--- src/rtl/sap1_controller.sv ---
// SAP-1 control sequencer: six-state one-hot T-state ring clocked on the falling
// edge, with a combinational control-word decode and a sticky halt.
module sap1_controller #(
  parameter logic [3:0] OP_LDA = 4'h0,
  parameter logic [3:0] OP_ADD = 4'h1,
  parameter logic [3:0] OP_SUB = 4'h2,
  parameter logic [3:0] OP_OUT = 4'hE,
  parameter logic [3:0] OP_HLT = 4'hF
) (
  input  logic       clk,
  input  logic       clr,
  input  logic [3:0] opcode,
  output logic       cp,
  output logic       ep,
  output logic       lm_n,
  output logic       ce_n,
  output logic       li_n,
  output logic       la_n,
  output logic       lb_n,
  output logic       lo_n,
  output logic       ei_n,
  output logic       ea,
  output logic       eu,
  output logic       su,
  output logic       halt,
  output logic [5:0] tstate
);

  typedef enum logic [5:0] {
    T1 = 6'b000001,
    T2 = 6'b000010,
    T3 = 6'b000100,
    T4 = 6'b001000,
    T5 = 6'b010000,
    T6 = 6'b100000
  } tstate_e;

  tstate_e tstate_q, tstate_d;
  logic    halt_q, halt_d;

  logic is_mem_op;
  assign is_mem_op = (opcode == OP_LDA) || (opcode == OP_ADD) || (opcode == OP_SUB);

  always_comb begin
    tstate_d = tstate_q;
    halt_d   = halt_q;
    case (tstate_q)
      T1: tstate_d = T2;
      T2: tstate_d = T3;
      T3: tstate_d = T4;
      // Halt can only ever be set here, so holding T4 covers the frozen ring.
      T4: begin
        if (halt_q || (opcode == OP_HLT)) halt_d = 1'b1;
        else                              tstate_d = T5;
      end
      T5: tstate_d = T6;
      T6: tstate_d = T1;
      default: tstate_d = T1;
    endcase
  end

  always_ff @(negedge clk or negedge clr) begin
    if (!clr) begin
      tstate_q <= T1;
      halt_q   <= 1'b0;
    end else begin
      tstate_q <= tstate_d;
      halt_q   <= halt_d;
    end
  end

  always_comb begin
    cp   = 1'b0;
    ep   = 1'b0;
    lm_n = 1'b1;
    ce_n = 1'b1;
    li_n = 1'b1;
    la_n = 1'b1;
    lb_n = 1'b1;
    lo_n = 1'b1;
    ei_n = 1'b1;
    ea   = 1'b0;
    eu   = 1'b0;
    su   = 1'b0;
    // Gating on clr keeps the word inactive for the whole reset, not just after the edge.
    if (clr && !halt_q) begin
      case (tstate_q)
        T1: begin ep = 1'b1; lm_n = 1'b0; end
        T2: cp = 1'b1;
        T3: begin ce_n = 1'b0; li_n = 1'b0; end
        T4: begin
          if (is_mem_op) begin
            ei_n = 1'b0;
            lm_n = 1'b0;
          end else if (opcode == OP_OUT) begin
            ea   = 1'b1;
            lo_n = 1'b0;
          end
        end
        T5: begin
          if (opcode == OP_LDA) begin
            ce_n = 1'b0;
            la_n = 1'b0;
          end else if ((opcode == OP_ADD) || (opcode == OP_SUB)) begin
            ce_n = 1'b0;
            lb_n = 1'b0;
          end
        end
        T6: begin
          if ((opcode == OP_ADD) || (opcode == OP_SUB)) begin
            eu   = 1'b1;
            la_n = 1'b0;
            su   = (opcode == OP_SUB);
          end
        end
        default: ;
      endcase
    end
  end

  assign tstate = tstate_q;
  assign halt   = halt_q;

endmodule

--- config.mk ---
export PLATFORM = ihp-sg13g2
export DESIGN_NAME = sap1_controller
export DESIGN_NICKNAME = d
export VERILOG_FILES = /design/src/rtl/sap1_controller.sv
export SDC_FILE = /design/constraint.sdc
export NUM_CORES = 1
export LEC_CHECK = 0
export BUFFER_PORTS_ARGS = -buffer_cell sg13g2_buf_2
export CAP_MARGIN = 20
export CELL_PAD_IN_SITES_DETAIL_PLACEMENT = 1
export CELL_PAD_IN_SITES_GLOBAL_PLACEMENT = 1
export CORE_AREA = 20 20 83 86
export CTS_CLUSTER_DIAMETER = 60
export DETAILED_ROUTE_END_ITERATION = 10
export DIE_AREA = 0 0 103 106
export PLACE_DENSITY = 0.58
export SLEW_MARGIN = 0
export SYNTH_ARGS = -nofsm -noshare
export SYNTH_HDL_FRONTEND = slang
export SYNTH_SLANG_ARGS = --single-unit
--- constraint.sdc ---
create_clock -name clk -period 2.5 [get_ports clk]
set_clock_uncertainty 0.05 [all_clocks]
set_input_delay 0.125 -clock clk [delete_from_list [all_inputs] [get_ports clk]]
set_output_delay 0.125 -clock clk [all_outputs]
set_load 0.05 [all_outputs]
Word-level counts from Yosys, hierarchy flattened
Cells that the tools add are included.
Widths: inputs -> output; s select.
- equality and inequality tests: 11
- reductions and logical operators: 8
- mux-type cells: 37
- operator list (operator ; count):
    $mux 1 ; 32
    $pmux 6 s5 ; 1
    $eq 4x4->1 const B ; 2
    $eq 6x1->1 const B ; 1
    $eq 6x2->1 const B ; 1
    $eq 6x3->1 const B ; 1
    $eq 6x4->1 const B ; 1
    $eq 6x5->1 const B ; 1
    $eq 6x6->1 const B ; 1
    $mux 6 ; 1
    $pmux 1 s2 ; 3
    $eq 4x1->1 const B ; 1
    $eq 4x2->1 const B ; 1
    $logic_not 4->1 ; 1
    $logic_or 1x1->1 ; 4
    $ne 2x2->1 const B ; 1
    $reduce_and 2->1 ; 1
    $logic_and 1x1->1 ; 1
    $logic_not 1->1 ; 1
- register bits: 7
- word-level logic and storage cells: 58
- bits of input ports: 6

Logic depth before layout (Yosys ltp)
Gate-level depths: netlist (run 1).
- word-level depth: 6
- gate-level depth with buffers: 4
- gate-level depth less buffers: 4

==> flow_summary.ini, run 1 <==
[run_status]
status = finished, violations left
violations = setup timing

[floorplanning]
io_pins = 25
die_area_um2 = 10900
row_count = 16
fp.dieH_um = 106
nWellTaps = 0
core_um2 = 3770
start_util_pct = 22.4
die_w_um = 103

[min_path]
hold_depth = 2
hold_path.class = flop to flop

[pwr]
total_power_mw = 0.797
pwr-share-seq_pct = 28.4
p_leak_nw = 119
p_comb_share_pct = 59.6
swShare_pct = 43.2
peakVddDrop_mv = 9.72
switching_power_mw = 0.344
internal_power_mw = 0.453
p_per_area_nw_per_um2 = 455
clock_power_share_pct = 12.0

[synth]
synth_top_flop_cell = dfrbpq_1
ys_ff_latch = 7
syn_area_per_cell_um2 = 14.3
synth_top_cell_by_area = dfrbpq_1
synth-seq-area-share_pct = 40.6
syn_nets = 65
yosysUniqueCellTypes = 21
yosys_warnings = 1
netlist_top_cells_count = dfrbpq_1, inv_1, nand2b_1
synthCells = 59
syn_area_um2 = 844
synthTopCellsByArea = dfrbpq_1, nor4_1, nand2b_1, inv_1, a21o_1
synth_top_area_share_pct = 40.6

[final_layout]
layout-drive-gt1-share_pct = 35.9
postLayoutCoreUtil_pct = 46.4
layout.nets = 152
instances_no_fill = 145
areaGrowthSynthToFinish_pct = 108
regArea_um2 = 354
fillers = 304
antenna_cells = 0
multi_input_area_um2 = 523

[sta]
drv_fanout = 0
rsz0062_at_grt = true
report.final.hold_viol_count = 0
max-slew-margin-rel_pct = 91.7
maxSlewViolCount = 0
tightest_slew_ns = 0.209
timing.final.ws_setup_ns = -0.140
finalSetupViolations = 10
setup_tns_ns = -0.642

[global_route]
grt_pass1_wl_um = 5490
grt-ovfl-total = 0
grt_usage_pct = 4.79
grt_max_degree = 8
grt_pass1_vias = 766
antenna_found_initial = 0

[routing]
wl_um = 4130
vias = 812
drt_iter0_drc = 98
wl_per_cell_um = 28.5
dr.pass1.iters = 4
drtAntennaViolNets = 0
post-route-drc-count = 0
viasPerCell = 5.60

[clock_tree]
clk_pin_slew_ns = 0.06
numClockSinks = 7
cts_tree = done
clock_latency_ns = 0.23
htree_levels = 1
cts_buffers = 3
cts_buffer_depth = 2
root_buffer = buf_2

[critical_path]
cp-start-kind = flop
worstRegToRegCells = 25
critPathMaxFanout = 4
crit_arrival_ns = 2.46
cp-end-kind = output pin
required_ns = 2.33
critPathKind = flop to output pin
reg2reg_slack_ns = 0.13

[placed_design]
portBuffers = 24
dp.cells = 91
dp_hpwl_um = 2060
place.gp.congestion = 0.512

[run]
drv_cap = 0
logic make-up after synthesis:
family | Yosys count | synth area share, %
AND/OR/NAND/NOR | 36 | 43.2
AO/OA/AOI/OAI | 8 | 9.89
flip-flops | 7 | 40.6
buffers and inverters | 7 | 4.52
XOR/XNOR | 1 | 1.72
worst paths after layout:
check,end,from
setup / recovery,lo_n,tstate[3]$_DFFE_NN0P_
hold / removal,halt$_DFFE_NN0P_,halt$_DFFE_NN0P_
setup reg to reg,tstate[0]$_DFFE_NN1P_,tstate[5]$_DFFE_NN0P_
hold reg to reg,halt$_DFFE_NN0P_,halt$_DFFE_NN0P_
max in group asynchronous,halt$_DFFE_NN0P_,clr
min in group asynchronous,tstate[5]$_DFFE_NN0P_,clr
state kept, by name, indices dropped and copies added, names as in the netlist:
register,count
tstate,6
halt,1
final cells by class:
cell class | count | share of cell area [%]
Clock buffer | 3 | 1.55
Clock inverter | 8 | 2.48
Multi-Input combinational cell | 45 | 29.8
Inverter | 6 | 1.97
Sequential cell | 7 | 20.2
Timing Repair Buffer | 76 | 44.0
metal layers:
| metal | GRT usage (%) | vias up | part of all wire [%] | routed length [um] |
|---|---|---|---|---|
| Metal1 | - | 383 | - | - |
| Metal2 | 14.0 | 400 | 58 | 2410 |
| Metal3 | 6.35 | 29 | 38 | 1580 |
| Metal4 | 0 | 0 | 3.4 | 141 |
| Metal5 | 0 | - | 0 | 0 |
cell usage in the layout (no fill, tap or decap), types with 2 or more instances in the layout:
master and instances:
a21o_1 3, or2_1 2, nor4_1 2, nor4_2 5
a21oi_1 3, nor2_2 2, dfrbpq_2 6, nand3_1 2
buf_4 6, nand2b_1 6, inv_1 13, o21ai_1 2
nand2_1 4, buf_8 9, nor3_1 2, or4_1 2
buf_1 45, buf_2 19, nand2b_2 2
power groups by stage:
stage | sequential [mW] | combinational [mW] | clock, mW
floorplan | 0.261 | 0.126 | 0.0136
global placement | 0.222 | 0.244 | 0.0136
detailed placement | 0.223 | 0.243 | 0.0136
CTS | 0.222 | 0.378 | 0.0826
global route | 0.229 | 0.516 | 0.102
finish | 0.226 | 0.475 | 0.0956
worst max-delay path, stage by stage, from the launching register on:
cell,delay (ns)
dfrbpq_2,0.22
buf_2,0.09
nand2b_2,0.06
or4_1,0.21
nor4_2,0.24
inv_2,0.08
buf_8,0.10
per-stage QoR:
| step | hold slack [ns] | area (um2) | setup WS (ns) |
|---|---|---|---|
| after detailed placement | 0.282 | 1130 | 0.126 |
| after floorplan | 0.254 | 858 | -0.203 |
| after global placement | 0.280 | 1130 | 0.133 |
| final | 0.347 | 1750 | -0.140 |
| after CTS | 0.312 | 1490 | -0.0213 |
| after global routing | 0.384 | 1750 | -0.191 |
what timing repair did:
action	in CTS	in global routing
endpoints found under the setup margin	7	14
cloned	0	0
resized for setup	7	28
hold buffers	0	0
pin swaps	2	11
setup buffers	32	20
No activity file was read; power rests on OpenSTA's default activity.
==> run 2: changes to the inputs <==
--- a/config.mk
+++ b/config.mk
@@ -13,6 +13,7 @@
 export CTS_CLUSTER_DIAMETER = 60
 export DETAILED_ROUTE_END_ITERATION = 10
 export DIE_AREA = 0 0 103 106
+export GPL_TIMING_DRIVEN = 0
 export PLACE_DENSITY = 0.58
 export SLEW_MARGIN = 0
 export SYNTH_ARGS = -nofsm -noshare
==> run 2 against run 1 <==
Effect of this change:
- the run still ends with setup timing unresolved
- sequential power about the same
- via count down 18%
- sequential cell count unchanged
- global-route usage down 1.1 points
- critical endpoint is now ce_n
==> flow_summary.ini, run 2 (same netlist as run 1, synthesis figures left out) <==
[run_status]
status = finished, violations left
violations = setup timing

[clock_tree]
htree_levels = 1
cts_tree = done
holdBufCountCts = 0
clock_latency_ns = 0.19
clk_pin_slew_ns = 0.03
cts_buffers = 3
numClockSinks = 7
root_buffer = buf_2
cts_buffer_depth = 2

[final_layout]
layout_commonest_cell = buf_1
largest_register_ffs = 6
final_cell_mix = buf_1, buf_2, inv_1, buf_8, nand2b_1
multi_input_area_um2 = 530
layout-drive-gt1-share_pct = 40.5
layout.nets = 128
areaGrowthSynthToFinish_pct = 86.9
fillers = 295
postLayoutCoreUtil_pct = 41.8
regArea_um2 = 352
antenna_cells = 0

[floorplanning]
fp.dieH_um = 106
nWellTaps = 0
die_area_um2 = 10900
io_pins = 25
core_um2 = 3770
start_util_pct = 22.4
row_count = 16
die_w_um = 103

[sta]
drv_fanout = 0
finalSetupViolations = 9
report.final.hold_viol_count = 0
timing.final.ws_setup_ns = -0.0856
maxSlewViolCount = 0
tightest_slew_ns = 0.246
rsz0062_at_grt = true
max-slew-margin-rel_pct = 90.2

[global_route]
metal4_usage_pct = 0
grt_pass1_vias = 661
grt_max_degree = 9
metal3_usage_pct = 5.20
grt_pass1_wl_um = 4330
grt_busiest_layer = Metal2
grt_util_metal2_pct = 10.4
antenna_found_initial = 0
grt_usage_pct = 3.71
grt-ovfl-total = 0

[placed_design]
dp_hpwl_um = 2000
place.gp.congestion = 0.513
portBuffers = 24
pre_cts_slack_ns = -0.0110

[run]
drv_cap = 0

[routing]
dr.pass1.iters = 4
wl_per_cell_um = 25.1
viasPerCell = 5.51
post-route-drc-count = 0
wl_um = 3040
drt_iter0_drc = 23
drtAntennaViolNets = 0
vias = 667

[critical_path]
critPathMaxFanout = 4
required_ns = 2.33
cp-end-kind = output pin
critPathKind = flop to output pin
cp-start-kind = flop
crit_arrival_ns = 2.41

[pwr]
swShare_pct = 41.3
p_leak_nw = 133
peakVddDrop_mv = 2.85
internal_power_mw = 0.371
p_comb_share_pct = 52.4
clock_power_share_pct = 12.0
total_power_mw = 0.631
pwr-share-seq_pct = 35.6
p_per_area_nw_per_um2 = 401
switching_power_mw = 0.261

[min_path]
hold_path.class = flop to flop
[run 2: layout make-up]
type,count,share of cell area (%)
clock buffers,3,1.73
inverters,6,2.19
multi-input cells,45,33.6
repair buffers,52,37.4
clock inverters,8,2.76
flip-flops and latches,7,22.3
[run 2: final timing paths]
check,start,endpoint,slack (ns),depth (start not counted)
max in group asynchronous,clr,tstate[2]$_DFFE_NN0P_,0.84,2
worst min register to register,halt$_DFFE_NN0P_,halt$_DFFE_NN0P_,0.28,1
worst max-delay path,tstate[4]$_DFFE_NN0P_,ce_n,-0.09,6
worst min-delay path,halt$_DFFE_NN0P_,halt$_DFFE_NN0P_,0.28,1
min in group asynchronous,clr,tstate[3]$_DFFE_NN0P_,1.31,1
worst max register to register,tstate[4]$_DFFE_NN0P_,tstate[3]$_DFFE_NN0P_,1.39,6
[run 2: repair_timing]
item                                    CTS  global route
gates cloned                              0             0
setup buffers                            10            16
resized for setup                        15            18
pin swaps                                 3            11
endpoints found under the setup margin   11            10
[run 2: critical path, cell delays in order, from the launching register on]
cell and delay, ns:
dfrbpq_2 0.19, nand2b_2 0.13, buf_1 0.10, nor4_2 0.25, a21oi_1 0.08, nand2b_1 0.12, buf_8 0.11
[run 2: layer usage]
layer   vias to the layer above  wire, um
Metal1                      338         -
Metal2                      319      1860
Metal3                       10      1150
Metal4                        0        31
Metal5                        -         0
[run 2: power groups by stage]
stage / Clock, mW / Sequential (mW) / Combinational, mW
after floorplan: 0.0136 / 0.261 / 0.126
after global placement: 0.0136 / 0.225 / 0.230
after detailed placement: 0.0136 / 0.226 / 0.233
after CTS: 0.0769 / 0.222 / 0.293
after global routing: 0.0905 / 0.229 / 0.354
final: 0.0757 / 0.225 / 0.331
[run 2: stage by stage]
stage          cell area (um2)  TNS [ns]  hold WS (ns)  cells
2_1_floorplan              858    -0.286         0.254     59
3_3_place_gp              1080         0         0.258     83
3_5_place_dp              1090   -0.0110         0.271     85
4_1_cts                   1350   -0.0960         0.278    105
5_1_grt                   1580     -1.22         0.300    121
6_report                  1580    -0.216         0.280    121
==> run 3: changes to the inputs <==
==> constraint.sdc (replaced) <==
create_clock -name clk -period 3.2 [get_ports clk]
set_clock_uncertainty 0.05 [all_clocks]
set_input_delay 0.16 -clock clk [delete_from_list [all_inputs] [get_ports clk]]
set_output_delay 0.16 -clock clk [all_outputs]
set_load 0.05 [all_outputs]
==> run 3 against run 2 <==
Effect of this change:
- setup slack gained 0.21 ns
- sequential power is 23% lower
- die area stayed put
- the flow now finishes without violations
- cell count fell by 21%
- critical path depth unchanged
- worst hold slack got worse by 0.014 ns
- count of clock-buffer cells in the layout did not move
- register-to-register slack improved by 0.72 ns
- via count shrank 24%
- sequential cell count unchanged
- non-clock buffer count shrank 25
==> flow_summary.ini, run 3 (same netlist as run 1, synthesis figures left out) <==
[floorplanning]
io_pins = 25
core_um2 = 3770
die_w_um = 103
nWellTaps = 0
start_util_pct = 22.4
row_count = 16
die_area_um2 = 10900
fp.dieH_um = 106

[clock_tree]
cts_setup_buffers = 0
cts_buffers = 3
cts_tree = done
root_buffer = buf_2
ctsResizeCount = 0
clock_latency_ns = 0.19
holdBufCountCts = 0
clk_pin_slew_ns = 0.03
htree_levels = 1
cts_buffer_depth = 2
numClockSinks = 7

[placed_design]
portBuffers = 24
dp.cells = 85
place.gp.congestion = 0.513
dp_hpwl_um = 1970

[pwr]
p_per_area_nw_per_um2 = 359
peakVddDrop_mv = 1.15
p_leak_nw = 156
total_power_mw = 0.413

[critical_path]
critPathMaxFanout = 8
crit_arrival_ns = 2.86
worstReg2RegStart = tstate[5]$_DFFE_NN0P_
worstReg2RegEnd = tstate[1]$_DFFE_NN0P_
worstRegToRegCells = 5
endpoint = lm_n
cp-start-kind = flop
critPathLaunch = tstate[5]$_DFFE_NN0P_
reg2reg_slack_ns = 2.11
critPathKind = flop to output pin
required_ns = 2.99
cp-end-kind = output pin

[final_layout]
layout_commonest_cell = buf_2
largest_register_ffs = 6
postLayoutCoreUtil_pct = 30.5
fillers = 304
layout-drive-gt1-share_pct = 32.3
antenna_cells = 0
final_cell_mix = buf_2, inv_1, nand2b_1, dfrbpq_1, nor4_1
regArea_um2 = 343
areaGrowthSynthToFinish_pct = 36.3
multi_input_area_um2 = 463
layout.nets = 103
instances_no_fill = 96

[routing]
viasPerCell = 5.27
drtAntennaViolNets = 0
post-route-drc-count = 0
dr.pass1.iters = 2
wl_per_cell_um = 25.0
vias = 506
wl_um = 2400
drt_iter0_drc = 16

[global_route]
grt_usage_pct = 3.15
antenna_found_initial = 0
grt_max_degree = 9
grt-ovfl-total = 0
grt_pass1_wl_um = 3610
grt_pass1_vias = 574

[run_status]
status = finished, final reports clean

[sta]
drv_fanout = 0
tightest_slew_ns = 0.397
finalSetupViolations = 0
max-slew-margin-rel_pct = 84.2
setup_tns_ns = 0
maxSlewViolCount = 0
rsz0062_at_grt = false
report.final.hold_viol_count = 0

[run]
drv_cap = 0

[min_path]
hold_path.class = flop to flop
[run 3: cell types whose count changed in the layout (fill, tap and decap cells not counted), moves of 2 or more]
cell	change
buf_4	-3
nor2_1	+2
dfrbpq_2	-5
nor4_1	+4
buf_8	-10
nor2_2	-2
buf_2	+9
dfrbpq_1	+5
nor4_2	-4
buf_1	-21
[run 3: metrics by stage]
step	worst slack [ns]	area [um2]	hold slack, ns
floorplan	0.0137	846	0.254
global placement	0.362	1060	0.256
detailed placement	0.284	1080	0.260
CTS	0.0626	1140	0.267
global route	0.0189	1150	0.286
finish	0.127	1150	0.266
[run 3: area by class of cell]
class	instances	share of cell area, %
multi-input combinational	45	40.2
clock buffer	3	2.37
clock inverter	8	3.79
sequential	7	29.8
timing repair buffer	27	20.8
inverter	6	3.00
[run 3: layer usage]
layer | track usage [%] | routed length, um | up-vias
Metal1 | - | - | 287
Metal2 | 8.46 | 1380 | 219
Metal3 | 4.71 | 1010 | 0
Metal4 | 0 | 0 | 0
Metal5 | 0 | 0 | -
[run 3: worst min-delay path by stage]
stage | cells after the start | startpoint | slack, ns | to
finish | 1 | halt$_DFFE_NN0P_ | 0.27 | halt$_DFFE_NN0P_
global route | 1 | halt$_DFFE_NN0P_ | 0.29 | halt$_DFFE_NN0P_
CTS | 1 | halt$_DFFE_NN0P_ | 0.27 | halt$_DFFE_NN0P_
detailed placement | 1 | halt$_DFFE_NN0P_ | 0.26 | halt$_DFFE_NN0P_
global placement | 1 | halt$_DFFE_NN0P_ | 0.26 | halt$_DFFE_NN0P_
floorplan | 2 | tstate[0]$_DFFE_NN1P_ | 0.25 | tstate[2]$_DFFE_NN0P_
[run 3: worst max-delay path: stages (launching register included)]
cell      delay (ns)
dfrbpq_1        0.18
buf_1           0.14
or4_1           0.24
nand3b_1        0.19
o21ai_1         0.08
nand2_1         0.07
buf_2           0.15
[run 3: where the power goes]
part / internal (mW) / switching [mW] / total (mW)
clock network: 0.0263 / 0.0322 / 0.0586
logic: 0.0592 / 0.122 / 0.181
registers: 0.155 / 0.0172 / 0.173
total: 0.241 / 0.172 / 0.413
